`src/rtl/odom_scheduler_if.sv`:
```
// ---------------------------------------------------------------------------
// odom_scheduler_if
//  Control bundle between the odometry scheduler and its surroundings.
//  slave  : scheduler view (takes enable/button/done/error-clear, drives the
//           datapath strobes, status flags, sample count and debug state).
//  master : environment view (drives the inputs, observes the outputs).
//
//  Handshake semantics: there is no valid/ready pair here. GV_START_Out is a
//  one-cycle request to the global-velocity stage; GV_DONE_In is its level
//  completion flag and is only sampled while the scheduler is waiting for it.
//  LATCH_Out, POS_UPDATE_Out and POS_CLEAR_OutLow are single-cycle strobes
//  that the datapath must act on in the cycle they are asserted.
// ---------------------------------------------------------------------------
interface odom_scheduler_if #(
    parameter int CNT_WIDTH = 16
);
    logic                 ODOM_SCHEDULER_ENABLE_InHigh;
    logic                 ODOM_SCHEDULER_SETBEGIN_InLow;
    logic                 ODOM_SCHEDULER_GV_DONE_In;
    logic                 ODOM_SCHEDULER_ERRCLR_InHigh;
    logic                 ODOM_SCHEDULER_LATCH_Out;
    logic                 ODOM_SCHEDULER_GV_START_Out;
    logic                 ODOM_SCHEDULER_POS_UPDATE_Out;
    logic                 ODOM_SCHEDULER_POS_CLEAR_OutLow;
    logic                 ODOM_SCHEDULER_BUSY_Out;
    logic                 ODOM_SCHEDULER_OVERRUN_Out;
    logic                 ODOM_SCHEDULER_TIMEOUT_Out;
    logic [CNT_WIDTH-1:0] ODOM_SCHEDULER_SAMPLE_COUNT_OutBus;
    logic [2:0]           ODOM_SCHEDULER_STATE_OutBus;

    modport slave (
        input  ODOM_SCHEDULER_ENABLE_InHigh,
        input  ODOM_SCHEDULER_SETBEGIN_InLow,
        input  ODOM_SCHEDULER_GV_DONE_In,
        input  ODOM_SCHEDULER_ERRCLR_InHigh,
        output ODOM_SCHEDULER_LATCH_Out,
        output ODOM_SCHEDULER_GV_START_Out,
        output ODOM_SCHEDULER_POS_UPDATE_Out,
        output ODOM_SCHEDULER_POS_CLEAR_OutLow,
        output ODOM_SCHEDULER_BUSY_Out,
        output ODOM_SCHEDULER_OVERRUN_Out,
        output ODOM_SCHEDULER_TIMEOUT_Out,
        output ODOM_SCHEDULER_SAMPLE_COUNT_OutBus,
        output ODOM_SCHEDULER_STATE_OutBus
    );

    modport master (
        output ODOM_SCHEDULER_ENABLE_InHigh,
        output ODOM_SCHEDULER_SETBEGIN_InLow,
        output ODOM_SCHEDULER_GV_DONE_In,
        output ODOM_SCHEDULER_ERRCLR_InHigh,
        input  ODOM_SCHEDULER_LATCH_Out,
        input  ODOM_SCHEDULER_GV_START_Out,
        input  ODOM_SCHEDULER_POS_UPDATE_Out,
        input  ODOM_SCHEDULER_POS_CLEAR_OutLow,
        input  ODOM_SCHEDULER_BUSY_Out,
        input  ODOM_SCHEDULER_OVERRUN_Out,
        input  ODOM_SCHEDULER_TIMEOUT_Out,
        input  ODOM_SCHEDULER_SAMPLE_COUNT_OutBus,
        input  ODOM_SCHEDULER_STATE_OutBus
    );
endinterface

```
`src/rtl/odom_scheduler.sv`:
```
// ---------------------------------------------------------------------------
// odom_scheduler
//  Sequences the odometry datapath at a fixed sample rate: on each sample
//  tick it latches wheel speeds, starts the global-velocity rotation, waits
//  for its done flag (bounded by a timeout), then issues one integrate strobe
//  to the position calculator. The SETBEGIN button is synchronised and its
//  falling edge becomes a single position-clear pulse. Dropped ticks and
//  missing done flags are reported through sticky flags.
//
// Ports
//  ODOM_SCHEDULER_CLOCK_50     in  system clock
//  ODOM_SCHEDULER_Reset_InLow  in  asynchronous active-low reset
//  bus (odom_scheduler_if.slave):
//   ENABLE_InHigh, SETBEGIN_InLow, GV_DONE_In, ERRCLR_InHigh       inputs
//   LATCH_Out, GV_START_Out, POS_UPDATE_Out, POS_CLEAR_OutLow       strobes
//   BUSY_Out, OVERRUN_Out, TIMEOUT_Out, SAMPLE_COUNT_OutBus         status
//   STATE_OutBus                                                    debug
//
// Every output is a decode of registered state, so no input reaches an
// output combinationally.
// ---------------------------------------------------------------------------
module odom_scheduler #(
    parameter int PERIOD_CYCLES  = 500000,
    parameter int PERIOD_WIDTH   = 20,
    parameter int TIMEOUT_CYCLES = 1000,
    parameter int TO_WIDTH       = 10,
    parameter int CNT_WIDTH      = 16
) (
    input  logic            ODOM_SCHEDULER_CLOCK_50,
    input  logic            ODOM_SCHEDULER_Reset_InLow,
    odom_scheduler_if.slave bus
);

    typedef enum logic [2:0] {
        stIdle   = 3'd0,
        stLatch  = 3'd1,
        stStart  = 3'd2,
        stWait   = 3'd3,
        stUpdate = 3'd4,
        stClear  = 3'd5
    } state_t;

    state_t                state;
    state_t                stateNext;

    logic [PERIOD_WIDTH-1:0] periodCnt;
    logic [TO_WIDTH-1:0]     toCnt;
    logic [CNT_WIDTH-1:0]    sampleCount;
    logic                    tick;
    logic                    toExpired;

    logic                    sbMeta;
    logic                    sbSync;
    logic                    sbPrev;
    logic                    sbFall;
    logic                    clearPending;

    logic                    overrunFlag;
    logic                    timeoutFlag;
    logic                    overrunSet;
    logic                    timeoutSet;

    // ---------------- sample-rate generator ----------------
    // Holding the counter at zero while disabled makes the first tick land
    // a full period after enable rises.
    assign tick = bus.ODOM_SCHEDULER_ENABLE_InHigh &&
                  (periodCnt == PERIOD_WIDTH'(PERIOD_CYCLES - 1));

    always_ff @(posedge ODOM_SCHEDULER_CLOCK_50 or negedge ODOM_SCHEDULER_Reset_InLow) begin
        if (!ODOM_SCHEDULER_Reset_InLow) begin
            periodCnt <= '0;
        end else if (!bus.ODOM_SCHEDULER_ENABLE_InHigh || tick) begin
            periodCnt <= '0;
        end else begin
            periodCnt <= periodCnt + 1'b1;
        end
    end

    // ---------------- GV done timeout ----------------
    assign toExpired = (toCnt == TO_WIDTH'(TIMEOUT_CYCLES - 1));

    always_ff @(posedge ODOM_SCHEDULER_CLOCK_50 or negedge ODOM_SCHEDULER_Reset_InLow) begin
        if (!ODOM_SCHEDULER_Reset_InLow) begin
            toCnt <= '0;
        end else if (state == stStart) begin
            toCnt <= '0;
        end else if (state == stWait) begin
            toCnt <= toCnt + 1'b1;
        end
    end

    // ---------------- SETBEGIN button ----------------
    // Sync registers reset high so releasing reset with the button idle
    // cannot look like a press.
    assign sbFall = sbPrev && !sbSync;

    always_ff @(posedge ODOM_SCHEDULER_CLOCK_50 or negedge ODOM_SCHEDULER_Reset_InLow) begin
        if (!ODOM_SCHEDULER_Reset_InLow) begin
            sbMeta <= 1'b1;
            sbSync <= 1'b1;
            sbPrev <= 1'b1;
        end else begin
            sbMeta <= bus.ODOM_SCHEDULER_SETBEGIN_InLow;
            sbSync <= sbMeta;
            sbPrev <= sbSync;
        end
    end

    // A press during a sequence is remembered and serviced back in IDLE.
    // A fresh edge arriving in the CLEAR cycle is kept as a new request.
    always_ff @(posedge ODOM_SCHEDULER_CLOCK_50 or negedge ODOM_SCHEDULER_Reset_InLow) begin
        if (!ODOM_SCHEDULER_Reset_InLow) begin
            clearPending <= 1'b0;
        end else if (sbFall) begin
            clearPending <= 1'b1;
        end else if (state == stClear) begin
            clearPending <= 1'b0;
        end
    end

    // ---------------- sequencer FSM ----------------
    always_ff @(posedge ODOM_SCHEDULER_CLOCK_50 or negedge ODOM_SCHEDULER_Reset_InLow) begin
        if (!ODOM_SCHEDULER_Reset_InLow) begin
            state <= stIdle;
        end else begin
            state <= stateNext;
        end
    end

    always_comb begin
        stateNext = state;
        case (state)
            stIdle: begin
                if (clearPending) begin
                    stateNext = stClear;
                end else if (tick) begin
                    stateNext = stLatch;
                end
            end
            stLatch:  stateNext = stStart;
            stStart:  stateNext = stWait;
            stWait: begin
                // Done on the final timeout cycle still counts as success.
                if (bus.ODOM_SCHEDULER_GV_DONE_In) begin
                    stateNext = stUpdate;
                end else if (toExpired) begin
                    stateNext = stIdle;
                end
            end
            stUpdate: stateNext = stIdle;
            stClear:  stateNext = stIdle;
            default:  stateNext = stIdle;
        endcase
    end

    // ---------------- status ----------------
    // A tick is lost whenever IDLE is not about to accept it: either a
    // sequence is running or a pending clear takes priority.
    assign overrunSet = tick && ((state != stIdle) || clearPending);
    assign timeoutSet = (state == stWait) && !bus.ODOM_SCHEDULER_GV_DONE_In && toExpired;

    always_ff @(posedge ODOM_SCHEDULER_CLOCK_50 or negedge ODOM_SCHEDULER_Reset_InLow) begin
        if (!ODOM_SCHEDULER_Reset_InLow) begin
            overrunFlag <= 1'b0;
            timeoutFlag <= 1'b0;
        end else begin
            if (overrunSet) begin
                overrunFlag <= 1'b1;
            end else if (bus.ODOM_SCHEDULER_ERRCLR_InHigh) begin
                overrunFlag <= 1'b0;
            end
            if (timeoutSet) begin
                timeoutFlag <= 1'b1;
            end else if (bus.ODOM_SCHEDULER_ERRCLR_InHigh) begin
                timeoutFlag <= 1'b0;
            end
        end
    end

    always_ff @(posedge ODOM_SCHEDULER_CLOCK_50 or negedge ODOM_SCHEDULER_Reset_InLow) begin
        if (!ODOM_SCHEDULER_Reset_InLow) begin
            sampleCount <= '0;
        end else if (state == stClear) begin
            sampleCount <= '0;
        end else if (state == stUpdate) begin
            sampleCount <= sampleCount + 1'b1;
        end
    end

    // ---------------- outputs ----------------
    assign bus.ODOM_SCHEDULER_LATCH_Out           = (state == stLatch);
    assign bus.ODOM_SCHEDULER_GV_START_Out        = (state == stStart);
    assign bus.ODOM_SCHEDULER_POS_UPDATE_Out      = (state == stUpdate);
    assign bus.ODOM_SCHEDULER_POS_CLEAR_OutLow    = (state != stClear);
    assign bus.ODOM_SCHEDULER_BUSY_Out            = (state != stIdle);
    assign bus.ODOM_SCHEDULER_OVERRUN_Out         = overrunFlag;
    assign bus.ODOM_SCHEDULER_TIMEOUT_Out         = timeoutFlag;
    assign bus.ODOM_SCHEDULER_SAMPLE_COUNT_OutBus = sampleCount;
    assign bus.ODOM_SCHEDULER_STATE_OutBus        = state;

endmodule
```
`src/flat_wrapper.sv`:
```
// flat-port wrapper written by rule: the top's interface ports become plain ports
module odom_scheduler_flat 
#(
    parameter int PERIOD_CYCLES  = 500000,
    parameter int PERIOD_WIDTH   = 20,
    parameter int TIMEOUT_CYCLES = 1000,
    parameter int TO_WIDTH       = 10,
    parameter int CNT_WIDTH      = 16
)
  (ODOM_SCHEDULER_CLOCK_50, ODOM_SCHEDULER_Reset_InLow, bus_ODOM_SCHEDULER_ENABLE_InHigh, bus_ODOM_SCHEDULER_SETBEGIN_InLow, bus_ODOM_SCHEDULER_GV_DONE_In, bus_ODOM_SCHEDULER_ERRCLR_InHigh, bus_ODOM_SCHEDULER_LATCH_Out, bus_ODOM_SCHEDULER_GV_START_Out, bus_ODOM_SCHEDULER_POS_UPDATE_Out, bus_ODOM_SCHEDULER_POS_CLEAR_OutLow, bus_ODOM_SCHEDULER_BUSY_Out, bus_ODOM_SCHEDULER_OVERRUN_Out, bus_ODOM_SCHEDULER_TIMEOUT_Out, bus_ODOM_SCHEDULER_SAMPLE_COUNT_OutBus, bus_ODOM_SCHEDULER_STATE_OutBus);
  odom_scheduler_if #(.CNT_WIDTH(CNT_WIDTH)) bus_i ();
  input  logic ODOM_SCHEDULER_CLOCK_50;
  input  logic ODOM_SCHEDULER_Reset_InLow;
  input wire logic [$bits(bus_i.ODOM_SCHEDULER_ENABLE_InHigh)-1:0] bus_ODOM_SCHEDULER_ENABLE_InHigh;
  input wire logic [$bits(bus_i.ODOM_SCHEDULER_SETBEGIN_InLow)-1:0] bus_ODOM_SCHEDULER_SETBEGIN_InLow;
  input wire logic [$bits(bus_i.ODOM_SCHEDULER_GV_DONE_In)-1:0] bus_ODOM_SCHEDULER_GV_DONE_In;
  input wire logic [$bits(bus_i.ODOM_SCHEDULER_ERRCLR_InHigh)-1:0] bus_ODOM_SCHEDULER_ERRCLR_InHigh;
  output wire logic [$bits(bus_i.ODOM_SCHEDULER_LATCH_Out)-1:0] bus_ODOM_SCHEDULER_LATCH_Out;
  output wire logic [$bits(bus_i.ODOM_SCHEDULER_GV_START_Out)-1:0] bus_ODOM_SCHEDULER_GV_START_Out;
  output wire logic [$bits(bus_i.ODOM_SCHEDULER_POS_UPDATE_Out)-1:0] bus_ODOM_SCHEDULER_POS_UPDATE_Out;
  output wire logic [$bits(bus_i.ODOM_SCHEDULER_POS_CLEAR_OutLow)-1:0] bus_ODOM_SCHEDULER_POS_CLEAR_OutLow;
  output wire logic [$bits(bus_i.ODOM_SCHEDULER_BUSY_Out)-1:0] bus_ODOM_SCHEDULER_BUSY_Out;
  output wire logic [$bits(bus_i.ODOM_SCHEDULER_OVERRUN_Out)-1:0] bus_ODOM_SCHEDULER_OVERRUN_Out;
  output wire logic [$bits(bus_i.ODOM_SCHEDULER_TIMEOUT_Out)-1:0] bus_ODOM_SCHEDULER_TIMEOUT_Out;
  output wire logic [$bits(bus_i.ODOM_SCHEDULER_SAMPLE_COUNT_OutBus)-1:0] bus_ODOM_SCHEDULER_SAMPLE_COUNT_OutBus;
  output wire logic [$bits(bus_i.ODOM_SCHEDULER_STATE_OutBus)-1:0] bus_ODOM_SCHEDULER_STATE_OutBus;
  assign bus_i.ODOM_SCHEDULER_ENABLE_InHigh = bus_ODOM_SCHEDULER_ENABLE_InHigh;
  assign bus_i.ODOM_SCHEDULER_SETBEGIN_InLow = bus_ODOM_SCHEDULER_SETBEGIN_InLow;
  assign bus_i.ODOM_SCHEDULER_GV_DONE_In = bus_ODOM_SCHEDULER_GV_DONE_In;
  assign bus_i.ODOM_SCHEDULER_ERRCLR_InHigh = bus_ODOM_SCHEDULER_ERRCLR_InHigh;
  assign bus_ODOM_SCHEDULER_LATCH_Out = bus_i.ODOM_SCHEDULER_LATCH_Out;
  assign bus_ODOM_SCHEDULER_GV_START_Out = bus_i.ODOM_SCHEDULER_GV_START_Out;
  assign bus_ODOM_SCHEDULER_POS_UPDATE_Out = bus_i.ODOM_SCHEDULER_POS_UPDATE_Out;
  assign bus_ODOM_SCHEDULER_POS_CLEAR_OutLow = bus_i.ODOM_SCHEDULER_POS_CLEAR_OutLow;
  assign bus_ODOM_SCHEDULER_BUSY_Out = bus_i.ODOM_SCHEDULER_BUSY_Out;
  assign bus_ODOM_SCHEDULER_OVERRUN_Out = bus_i.ODOM_SCHEDULER_OVERRUN_Out;
  assign bus_ODOM_SCHEDULER_TIMEOUT_Out = bus_i.ODOM_SCHEDULER_TIMEOUT_Out;
  assign bus_ODOM_SCHEDULER_SAMPLE_COUNT_OutBus = bus_i.ODOM_SCHEDULER_SAMPLE_COUNT_OutBus;
  assign bus_ODOM_SCHEDULER_STATE_OutBus = bus_i.ODOM_SCHEDULER_STATE_OutBus;
  odom_scheduler #(.PERIOD_CYCLES(PERIOD_CYCLES), .PERIOD_WIDTH(PERIOD_WIDTH), .TIMEOUT_CYCLES(TIMEOUT_CYCLES), .TO_WIDTH(TO_WIDTH), .CNT_WIDTH(CNT_WIDTH)) u_core (.ODOM_SCHEDULER_CLOCK_50(ODOM_SCHEDULER_CLOCK_50), .ODOM_SCHEDULER_Reset_InLow(ODOM_SCHEDULER_Reset_InLow), .bus(bus_i));
endmodule
```
`config.mk`:
```
export PLATFORM = asap7
export DESIGN_NAME = odom_scheduler_flat
export DESIGN_NICKNAME = d
export VERILOG_FILES = /design/src/rtl/odom_scheduler_if.sv /design/src/rtl/odom_scheduler.sv /design/src/flat_wrapper.sv
export SDC_FILE = /design/constraint.sdc
export NUM_CORES = 1
export LEC_CHECK = 0
export BUFFER_PORTS_ARGS = -buffer_cell BUFx4_ASAP7_75t_R
export CAP_MARGIN = 20
export CORE_MARGIN = 1
export CORE_UTILIZATION = 45
export CORNER = WC
export CTS_BUF_LIST = BUFx8_ASAP7_75t_R
export CTS_CLUSTER_SIZE = 12
export DETAILED_ROUTE_END_ITERATION = 8
export PLACE_DENSITY = 0.7
export SLEW_MARGIN = 10
export SYNTH_ARGS = -nofsm -noshare
export SYNTH_HDL_FRONTEND = slang
export SYNTH_SLANG_ARGS = --single-unit
export TNS_END_PERCENT = 10
```
`constraint.sdc`:
```
# times in ps, capacitances in fF
create_clock -name ODOM_SCHEDULER_CLOCK_50 -period 689 [get_ports ODOM_SCHEDULER_CLOCK_50]
set_clock_uncertainty 15 [all_clocks]
set_input_delay 34.45 -clock ODOM_SCHEDULER_CLOCK_50 [delete_from_list [all_inputs] [get_ports ODOM_SCHEDULER_CLOCK_50]]
set_output_delay 34.45 -clock ODOM_SCHEDULER_CLOCK_50 [all_outputs]
set_load 3 [all_outputs]
```
# Word-level counts from Yosys, hierarchy flattened
# Index checks and enable logic that the tools add are counted.
# op_classes
reduce_logical	18
eq_ne	10
muxes	15
add_sub_neg	3
# op_table
operator	count
$mux 16	2
$add 20x1->20 const B	1
$eq 20x19->1 const B	1
$mux 10	2
$mux 20	1
$add 16x1->16 const B	1
$mux 3	4
$pmux 3 s4	1
$add 10x1->10 const B	1
$eq 10x10->1 const B	1
$reduce_bool 2->1	5
$eq 3x2->1 const B	2
$eq 3x3->1 const B	2
$logic_and 1x1->1	5
$mux 1	5
$eq 3x1->1 const B	1
$logic_not 1->1	3
$logic_not 3->1	1
$ne 3x1->1 const B	1
$ne 3x2->1 const B	1
$ne 3x3->1 const B	1
$reduce_bool 3->1	1
$logic_or 1x1->1	2
$reduce_and 2->1	1
# word_totals
regBits	55
input_bits	6

# Longest topological paths before layout
# Gate-level depths: netlist (run 1).
# logic_depth
word_depth	5
depth_mapped	7

# Worst setup path before layout (run 1)
# No wires, ideal clock.
# synth_timing
kind	register to register
from	reg u_core.periodCnt[1]
to	reg u_core.periodCnt[10]
path_stages_with_launch	6
n_path_buf	1
setup_ps	33.9
arrival_time_ps	407.7
path_slack_ps	232.3
t_required_ps	640.1
path_cell_list	DFFASRHQNx1 > OR5x1 > BUFx3 > OR5x1 > XOR2x2 > AND2x2
# synth_between
elab_chain_cells	4
# synth_lines
item	line_no	source
from (decl)	odom_scheduler.sv:46	logic [PERIOD_WIDTH-1:0] periodCnt;
from (signal assigned)	odom_scheduler.sv:75	periodCnt <= periodCnt + 1'b1;
branches (longest 3 deep; another with $add 20x1->20)	--	
$mux 20 *	odom_scheduler.sv:72	end else if (!bus.ODOM_SCHEDULER_ENABLE_InHigh || tick) begin
# Mark *: on every way between the ends.
# A chain may end at the register's enable or synchronous reset.

# Final worst setup path (run 1)
# layout_timing
from	reg u_core.state[2], in the netlist u_core.bus.ODOM_SCHEDULER_STATE_OutBus[2]
to	out bus_ODOM_SCHEDULER_POS_CLEAR_OutLow
# layout_between
elab_chain_cells	1
# layout_lines
item	line_no	source
from (decl)	odom_scheduler.sv:43	state_t state;
from (signal assigned)	odom_scheduler.sv:124	state <= stIdle;
from (signal assigned)	odom_scheduler.sv:126	state <= stateNext;
$ne 3x3->1	odom_scheduler.sv:194	assign bus.ODOM_SCHEDULER_POS_CLEAR_OutLow = (state != stClear);
to (decl)	flat_wrapper.sv:21	output wire logic [$bits(bus_i.ODOM_SCHEDULER_POS_CLEAR_OutLow)-1:0] bus_ODOM_SCHEDULER_POS_CLEAR_OutLow;
# No other way between the ends.

==> impl_metrics.tcl, run 1 <==
set metrics [dict create \
    hp-class "input pin to async pin" \
    netlist_area_um2 43.3 \
    min_period_ps 602 \
    via_count 2929 \
    grt-ovfl-total 0 \
    drtIter0Drc 49 \
    wire_per_inst_um 1.56 \
    track_usage 0.0647 \
    die_area_um2 139 \
    layout_common_cells "DFFASRHQNx1, TIEHIx1, INVx1" \
    cts_made_buffers 5 \
    crit_type "register to primary output" \
    clock_sinks 55 \
    ff2ff_path_depth 5 \
    cts_setup_buffers 0 \
    die_w_um 11.8 \
    synthDistinctLibCells 32 \
    grt_pass1_vias 2702 \
    fin_tns_setup_ps 0 \
    grt_pass1_wl_um 1210 \
    hold_violations 0 \
    route.detailed.drc 0 \
    placedCellCount 433 \
    p_leak_nw 537 \
    grt_max_degree 56 \
    antenna_left 0 \
    placed_area_um2 49.5 \
    drive_gt1_frac 0.259 \
    root_buffer "BUFx8" \
    crit_path_start "u_core.bus.ODOM_SCHEDULER_STATE_OutBus[2]" \
    required_ps 640 \
    worstReg2RegStart "u_core.bus.ODOM_SCHEDULER_STATE_OutBus[0]" \
    core_um2 95.0 \
    yosys.area.top_type "DFFASRHQNx1" \
    end_kind "primary output" \
    slew_headroom 0.385 \
    use_m4 0.0160 \
    ir_drop_v 0.00226 \
    antenna_cells 0 \
    gr-usage-m3 0.129 \
    crit_chain "INVx2, AND3x1, INVx1, BUFx4" \
    clock_latency_ps 71 \
    io_buffers 31 \
    avgSynthCellArea_um2 0.148 \
    wl_um 696 \
    vias_per_cell 6.55 \
    std_cell_rows 36 \
    area_delta_synth_final_pct 18.0 \
    place.gp.congestion 0.545 \
    synth_seq_cells 55 \
    ys_seq_area_frac 0.482 \
    tightest_slew_ps 197 \
    htree_levels 2 \
    netlist_instances 292 \
    setup_viol 0 \
    fmax_ghz 1.66 \
    worstPathArrival_ps 552 \
    chipHeight_um 11.8 \
    cpPeakStageDelay_ps 149 \
    yosys_warnings 1 \
    period_share 0.873 \
    clk_transition_reported_paths_ps 29 \
    synth_top_area_frac 0.482 \
    crit_end "bus_ODOM_SCHEDULER_POS_CLEAR_OutLow" \
    cap_viol_max_count 0 \
    cts_tree "built" \
    synth_area_leaders "DFFASRHQNx1, OAI21x1, AND3x1" \
    status "finished, final reports clean" \
    fin_nets 381 \
    cp_slowest_cell "DFFASRHQNx1" \
    p_per_area_nw_per_um2 3640 \
    start_util 0.456 \
    r2r_slack_ps 162 \
    worstSetupStartpointType "register" \
    maxSlewViolCount 0 \
    final_cells 447 \
    detailed_place_hpwl_um 517 \
    finish.instance_area_um2 51.1 \
    dr.pass1.iters 3 \
    rsz0062_at_grt "false" \
    io_pins 32 \
    path_max_fanout 12 \
    cts.path.max_buffers 2 \
    grt_util_m2 0.155 \
    ctsResizeCount 0 \
    grt-busiest-layer "M2" \
]
==> through the flow <==
step / setup WS (ps) / util / hold WS (ps) / power (mW)
finish: 87.5 / 0.537 / 7.00 / 0.186
CTS: 88.8 / 0.537 / 11.8 / 0.187
floorplan: 232 / - / -23.4 / 0.127
global route: 62.0 / 0.537 / 11.9 / 0.194
detailed placement: 165 / 0.521 / 38.0 / 0.144
global placement: 177 / 0.521 / 38.0 / 0.143
==> worst min-delay path by stage <==
stage | to | slack (ps)
after floorplan | u_core.sbMeta | -23
after global placement | u_core.sbMeta | 38
after detailed placement | u_core.sbMeta | 38
after CTS | u_core.bus.ODOM_SCHEDULER_OVERRUN_Out | 12
after global routing | u_core.sbMeta | 12
final | u_core.toCnt[7] | 7
==> synth_stat cells <==
library cell / number
OA21x2: 11
BUFx2: 12
AND5x1: 2
OR4x2: 2
BUFx3: 1
OR3x1: 19
BUFx6f: 3
OAI22x1: 4
AOI211x1: 3
AND2x2: 13
XNOR2x2: 1
OR4x1: 12
OR5x1: 11
INVx2: 2
NOR2x1: 5
AOI21x1: 4
TIEHIx1: 1
DFFASRHQNx1: 55
NAND2x1: 21
AO22x1: 1
XOR2x2: 4
OA211x2: 6
AO21x1: 5
NOR3x1: 5
OAI21x1: 18
INVx3: 1
OR2x2: 9
OA31x2: 2
INVx1: 34
AND3x1: 21
OA221x2: 1
AND4x1: 3
==> layer usage <==
layer	up-vias	wire length, µm
M3	116	339
M7	-	0
M2	1664	289
M4	27	46
M5	0	21
M6	0	0
M1	1122	-
==> power breakdown <==
part | internal, mW | total [mW] | switching, mW
clock network | 0.0205 | 0.0433 | 0.0229
registers | 0.0585 | 0.0729 | 0.0144
logic | 0.0321 | 0.0698 | 0.0373
==> cell type report <==
class	count	area (µm²)
tie cells	55	2.41
inverters	37	1.68
clock inverters	2	0.160
flip-flops and latches	55	20.8
fillers	523	43.9
clock buffers	5	0.875
multi-input cells	183	19.3
well taps	72	2.10
repair buffers	38	3.67
==> cell families after synthesis <==
family          count (synthesis)  share of synthesized area
compound gates                 55                      0.156
xor+xnor                        5                     0.0185
buf+inv                        53                     0.0711
flops                          55                      0.482
other cells                     1                    0.00101
simple gates                  123                      0.272
==> state kept, by name, summed over array words and instances, names as in the netlist <==
name / flops
u_core.bus.ODOM_SCHEDULER_STATE_OutBus: 3
u_core.bus.ODOM_SCHEDULER_OVERRUN_Out: 1
u_core.periodCnt: 20
u_core.clearPending: 1
u_core.sbPrev: 1
u_core.toCnt: 10
u_core.sbSync: 1
u_core.bus.ODOM_SCHEDULER_SAMPLE_COUNT_OutBus: 16
u_core.sbMeta: 1
u_core.bus.ODOM_SCHEDULER_TIMEOUT_Out: 1
==> critical path: cells and delay by family, from the launching register on <==
family                 cells  cell delay, ps
buffers and inverters      3             226
flip-flops                 1             148
AND/OR/NAND/NOR            1             104
==> what timing repair did <==
action / CTS / global route
setup endpoints to repair: 0 / 0
hold buffers: 7 / 0
hold endpoints to repair: 58 / 0
(Power assumes the default switching activity.)
==> inputs of run 2 (changes only) <==
- CELL_PAD_IN_SITES_DETAIL_PLACEMENT: unset -> 0
- CELL_PAD_IN_SITES_GLOBAL_PLACEMENT: unset -> 1
- PLACE_DENSITY: 0.7 -> 0.82
==> run 2 against run 1 <==
  * Flip-flop and latch count unchanged
  * Sequential share of layout area increased by 0.094 points
  * Routed wire length up 2.4%
  * Critical path type unchanged
  * Largest cell class unchanged
==> impl_metrics.tcl, run 2 (synthesized netlist as in run 1, its figures left out) <==
set metrics [dict create \
    max_flop_register "u_core.periodCnt" \
    status "finished, final reports clean" \
    std_cell_rows 36 \
    worstReg2RegStart "u_core.bus.ODOM_SCHEDULER_STATE_OutBus[0]" \
    place.gp.congestion 0.567 \
    p_per_area_nw_per_um2 3600 \
    cts_hold_buf 7 \
    worstPathArrival_ps 547 \
    tightest_slew_ps 203 \
    via_count 2897 \
    cts_made_buffers 5 \
    cap_viol_max_count 0 \
    power_uw 183 \
    drive_gt1_frac 0.254 \
    wl_m4_um 38 \
    core_um2 95.0 \
    grt_util_m2 0.158 \
    area_delta_synth_final_pct 17.7 \
    ctsResizeCount 0 \
    dr.pass1.iters 4 \
    required_ps 640 \
    ir_drop_v 0.00189 \
    chipHeight_um 11.8 \
    wl_m3_um 361 \
    grt_pass1_wl_um 1240 \
    io_buffers 31 \
    hold_violations 0 \
    hp-class "input pin to async pin" \
    die_w_um 11.8 \
    rsz0062_at_grt "false" \
    drtIter0Drc 119 \
    clock_sinks 55 \
    cts_setup_buffers 0 \
    ff2ff_path_depth 5 \
    cts_tree "built" \
    io_pins 32 \
    worstSetupStartpointType "register" \
    slew_headroom 0.367 \
    die_area_um2 139 \
    period_share 0.866 \
    route.detailed.drc 0 \
    fin_tns_setup_ps 0 \
    grt_max_degree 56 \
    layout_common_cells "DFFASRHQNx1, TIEHIx1, INVx1" \
    antenna_cells 0 \
    setup_viol 0 \
    grt-ovfl-total 0 \
    start_util 0.456 \
    crit_type "register to primary output" \
    wire_per_inst_um 1.60 \
    wl_m2_um 293 \
    wl_um 713 \
    end_kind "primary output" \
    fin_nets 381 \
    antenna_left 0 \
    cts.path.max_buffers 2 \
    grt-busiest-layer "M2" \
    gr-usage-m3 0.133 \
    maxSlewViolCount 0 \
    htree_levels 2 \
    detailed_place_hpwl_um 523 \
    grt_pass1_vias 2773 \
    path_max_fanout 12 \
    largest_register_ffs 20 \
    root_buffer "BUFx8" \
    p_leak_nw 535 \
    min_period_ps 596 \
    track_usage 0.0663 \
    r2r_slack_ps 167 \
    fmax_ghz 1.68 \
    vias_per_cell 6.50 \
    use_m4 0.0157 \
    clock_latency_ps 70 \
    clk_transition_reported_paths_ps 26 \
]
run 2: cell types whose count changed in the layout (fill, tap and decap cells not counted):
cell   delta
INVx3     -1
INVx4     -1
INVx1     +1
run 2: how the worst max path moves through the flow:
stage	startpoint	depth (start not counted)	end	slack [ps]
global placement	u_core.bus.ODOM_SCHEDULER_STATE_OutBus[2]	4	bus_ODOM_SCHEDULER_POS_CLEAR_OutLow	175
CTS	u_core.bus.ODOM_SCHEDULER_STATE_OutBus[2]	4	bus_ODOM_SCHEDULER_POS_CLEAR_OutLow	88
floorplan	u_core.periodCnt[1]	5	u_core.periodCnt[10]	232
finish	u_core.bus.ODOM_SCHEDULER_STATE_OutBus[2]	4	bus_ODOM_SCHEDULER_POS_CLEAR_OutLow	93
global route	u_core.bus.ODOM_SCHEDULER_STATE_OutBus[2]	4	bus_ODOM_SCHEDULER_POS_CLEAR_OutLow	69
detailed placement	u_core.bus.ODOM_SCHEDULER_STATE_OutBus[0]	5	register	163
run 2: worst max-delay path, cell delays in order, from the launching register on:
cell         delay, ps
DFFASRHQNx1        148
INVx2               58
AND3x1             104
INVx1               91
BUFx4               75
run 2: final cells by class:
| class | instances | area, µm² |
|---|---|---|
| Clock buffer | 5 | 0.875 |
| Tie cell | 55 | 2.41 |
| Multi-Input combinational cell | 183 | 19.3 |
| Inverter | 37 | 1.68 |
| Tap cell | 72 | 2.10 |
| Clock inverter | 1 | 0.0437 |
| Fill cell | 518 | 44.1 |
| Sequential cell | 55 | 20.8 |
| Timing Repair Buffer | 38 | 3.67 |
run 2: through the flow:
stage	utilization	setup slack [ps]	hold WS, ps	instance area (µm²)	cells
after floorplan	-	232	-23.4	45.7	346
after global placement	0.521	175	37.9	49.5	433
after detailed placement	0.521	163	38.0	49.5	433
after CTS	0.536	88.3	13.1	50.9	446
after global routing	0.536	68.6	11.8	50.9	446
final	0.536	92.5	9.90	50.9	446
run 2: where the power goes:
group | internal, mW | switching (mW) | leakage (nW) | total [mW]
registers | 0.0585 | 0.0144 | 107 | 0.0730
clock network | 0.0196 | 0.0210 | 16.9 | 0.0406
logic | 0.0321 | 0.0373 | 412 | 0.0698
run 2: metal layers:
| layer | vias up | share of wire |
|---|---|---|
| M2 | 1643 | 0.41 |
| M7 | - | 0 |
| M3 | 110 | 0.51 |
| M4 | 23 | 0.053 |
| M5 | 0 | 0.027 |
| M1 | 1121 | - |
| M6 | 0 | 0 |
==> inputs of run 3 (changes only) <==
- CORE_ASPECT_RATIO: unset -> 1.2
- GPL_TIMING_DRIVEN: unset -> 0
==> run 3 against run 2 <==
  * Die area rose by 0.13%
  * Combinational power rose by 14%
  * Via count rose by 4.0%
  * Critical path depth rose by 2
  * Clock power rose by 3%
  * Global-route usage rose by 0.056 points
  * Final cell count rose by 4.9%
  * Count of clock-buffer cells in the layout did not move
  * Critical path type unchanged
==> impl_metrics.tcl, run 3 (synthesized netlist as in run 1, its figures left out) <==
set metrics [dict create \
    status "finished, final reports clean" \
    fin_tns_setup_ps 0 \
    route.detailed.drc 0 \
    grt_pass1_vias 2863 \
    clock_latency_ps 70 \
    crit_chain "INVx2, AND3x1, BUFx2, INVx1, BUFx6f, BUFx4" \
    dr.pass1.iters 2 \
    cts_tree "built" \
    r2r_slack_ps 210 \
    placed_area_um2 51.1 \
    largest_register_ffs 20 \
    max_flop_register "u_core.periodCnt" \
    vias_per_cell 6.44 \
    drtIter0Drc 78 \
    ctsResizeCount 0 \
    p_leak_nw 571 \
    grt_max_degree 56 \
    layout_common_cells "DFFASRHQNx1, TIEHIx1, INVx1" \
    track_usage 0.0668 \
    ff2ff_path_depth 6 \
    setup_viol 0 \
    grt_pass1_wl_um 1260 \
    wire_per_inst_um 1.57 \
    rsz0062_at_grt "false" \
    io_pins 32 \
    antenna_left 0 \
    maxSlewViolCount 0 \
    slew_headroom 0.365 \
    start_util 0.461 \
    cap_viol_max_count 0 \
    cts_made_buffers 5 \
    detailed_place_hpwl_um 533 \
    root_buffer "BUFx8" \
    die_area_um2 140 \
    drive_gt1_frac 0.285 \
    crit_path_start "u_core.bus.ODOM_SCHEDULER_STATE_OutBus[2]" \
    required_ps 640 \
    end_kind "primary output" \
    cp_slowest_cell "DFFASRHQNx1" \
    crit_type "register to primary output" \
    die_w_um 11.0 \
    p_per_area_nw_per_um2 3610 \
    period_share 0.712 \
    io_buffers 31 \
    fin_nets 397 \
    worstPathArrival_ps 441 \
    worstSetupStartpointType "register" \
    core_um2 93.8 \
    area_delta_synth_final_pct 21.3 \
    clock_sinks 55 \
    cpPeakStageDelay_ps 107 \
    grt-ovfl-total 0 \
    cts.path.max_buffers 2 \
    crit_family "buffers and inverters" \
    clk_transition_reported_paths_ps 27 \
    std_cell_rows 39 \
    htree_levels 2 \
    ir_drop_v 0.00147 \
    path_max_fanout 10 \
    min_period_ps 490 \
    cts_setup_buffers 0 \
    antenna_cells 0 \
    chipHeight_um 12.7 \
    wl_um 733 \
    place.gp.congestion 0.529 \
    via_count 3012 \
    finish.instance_area_um2 52.5 \
    fmax_ghz 2.04 \
    hp-class "input pin to async pin" \
    tightest_slew_ps 203 \
    critical_path_buf_inv_count 5 \
    worstReg2RegStart "u_core.bus.ODOM_SCHEDULER_SAMPLE_COUNT_OutBus[1]" \
    hold_violations 0 \
]
run 3: metal layers:
metal,share of wire,GRT usage,up-vias,routed length [µm]
M7,0,0,-,0
M6,0,0,0,0
M4,0.055,0.0176,25,40
M2,0.39,0.144,1726,284
M5,0.031,0.0213,0,23
M1,-,-,1153,-
M3,0.52,0.143,108,384
run 3: power breakdown:
| group | total, mW | switching (mW) | internal (mW) |
|---|---|---|---|
| Combinational | 0.0795 | 0.0433 | 0.0357 |
| Clock | 0.0418 | 0.0221 | 0.0197 |
| Sequential | 0.0684 | 0.00983 | 0.0585 |
run 3: layout make-up:
class	count	area, µm²
Tie cell	55	2.41
Tap cell	78	2.27
Buffer	16	1.40
Multi-Input combinational cell	183	19.3
Clock buffer	5	0.875
Timing Repair Buffer	38	3.67
Fill cell	528	41.3
Inverter	37	1.68
Sequential cell	55	20.8
Clock inverter	1	0.0437
run 3: stage by stage:
step | util | power [mW] | instances | setup WS, ps | hold slack, ps
2_1_floorplan | - | 0.127 | 346 | 232 | -23.4
3_3_place_gp | 0.545 | 0.148 | 455 | 216 | 38.0
3_5_place_dp | 0.545 | 0.149 | 455 | 216 | 38.1
4_1_cts | 0.560 | 0.191 | 468 | 197 | 11.6
5_1_grt | 0.560 | 0.197 | 468 | 183 | 10.2
6_report | 0.560 | 0.190 | 468 | 199 | 12.2
run 3: worst max-delay path by stage:
| stage | cells after the start | end | slack [ps] |
|---|---|---|---|
| 2_1_floorplan | 5 | u_core.periodCnt[10] | 232 |
| 3_3_place_gp | 5 | u_core.periodCnt[10] | 216 |
| 3_5_place_dp | 5 | u_core.periodCnt[10] | 216 |
| 4_1_cts | 6 | bus_ODOM_SCHEDULER_POS_CLEAR_OutLow | 197 |
| 5_1_grt | 6 | bus_ODOM_SCHEDULER_POS_CLEAR_OutLow | 183 |
| 6_report | 6 | bus_ODOM_SCHEDULER_POS_CLEAR_OutLow | 199 |
run 3: timing repair:
| item | CTS | global route |
|---|---|---|
| endpoints found under the setup margin | 0 | 0 |
| hold endpoints to repair | 43 | 0 |
| hold buffers | 7 | 0 |
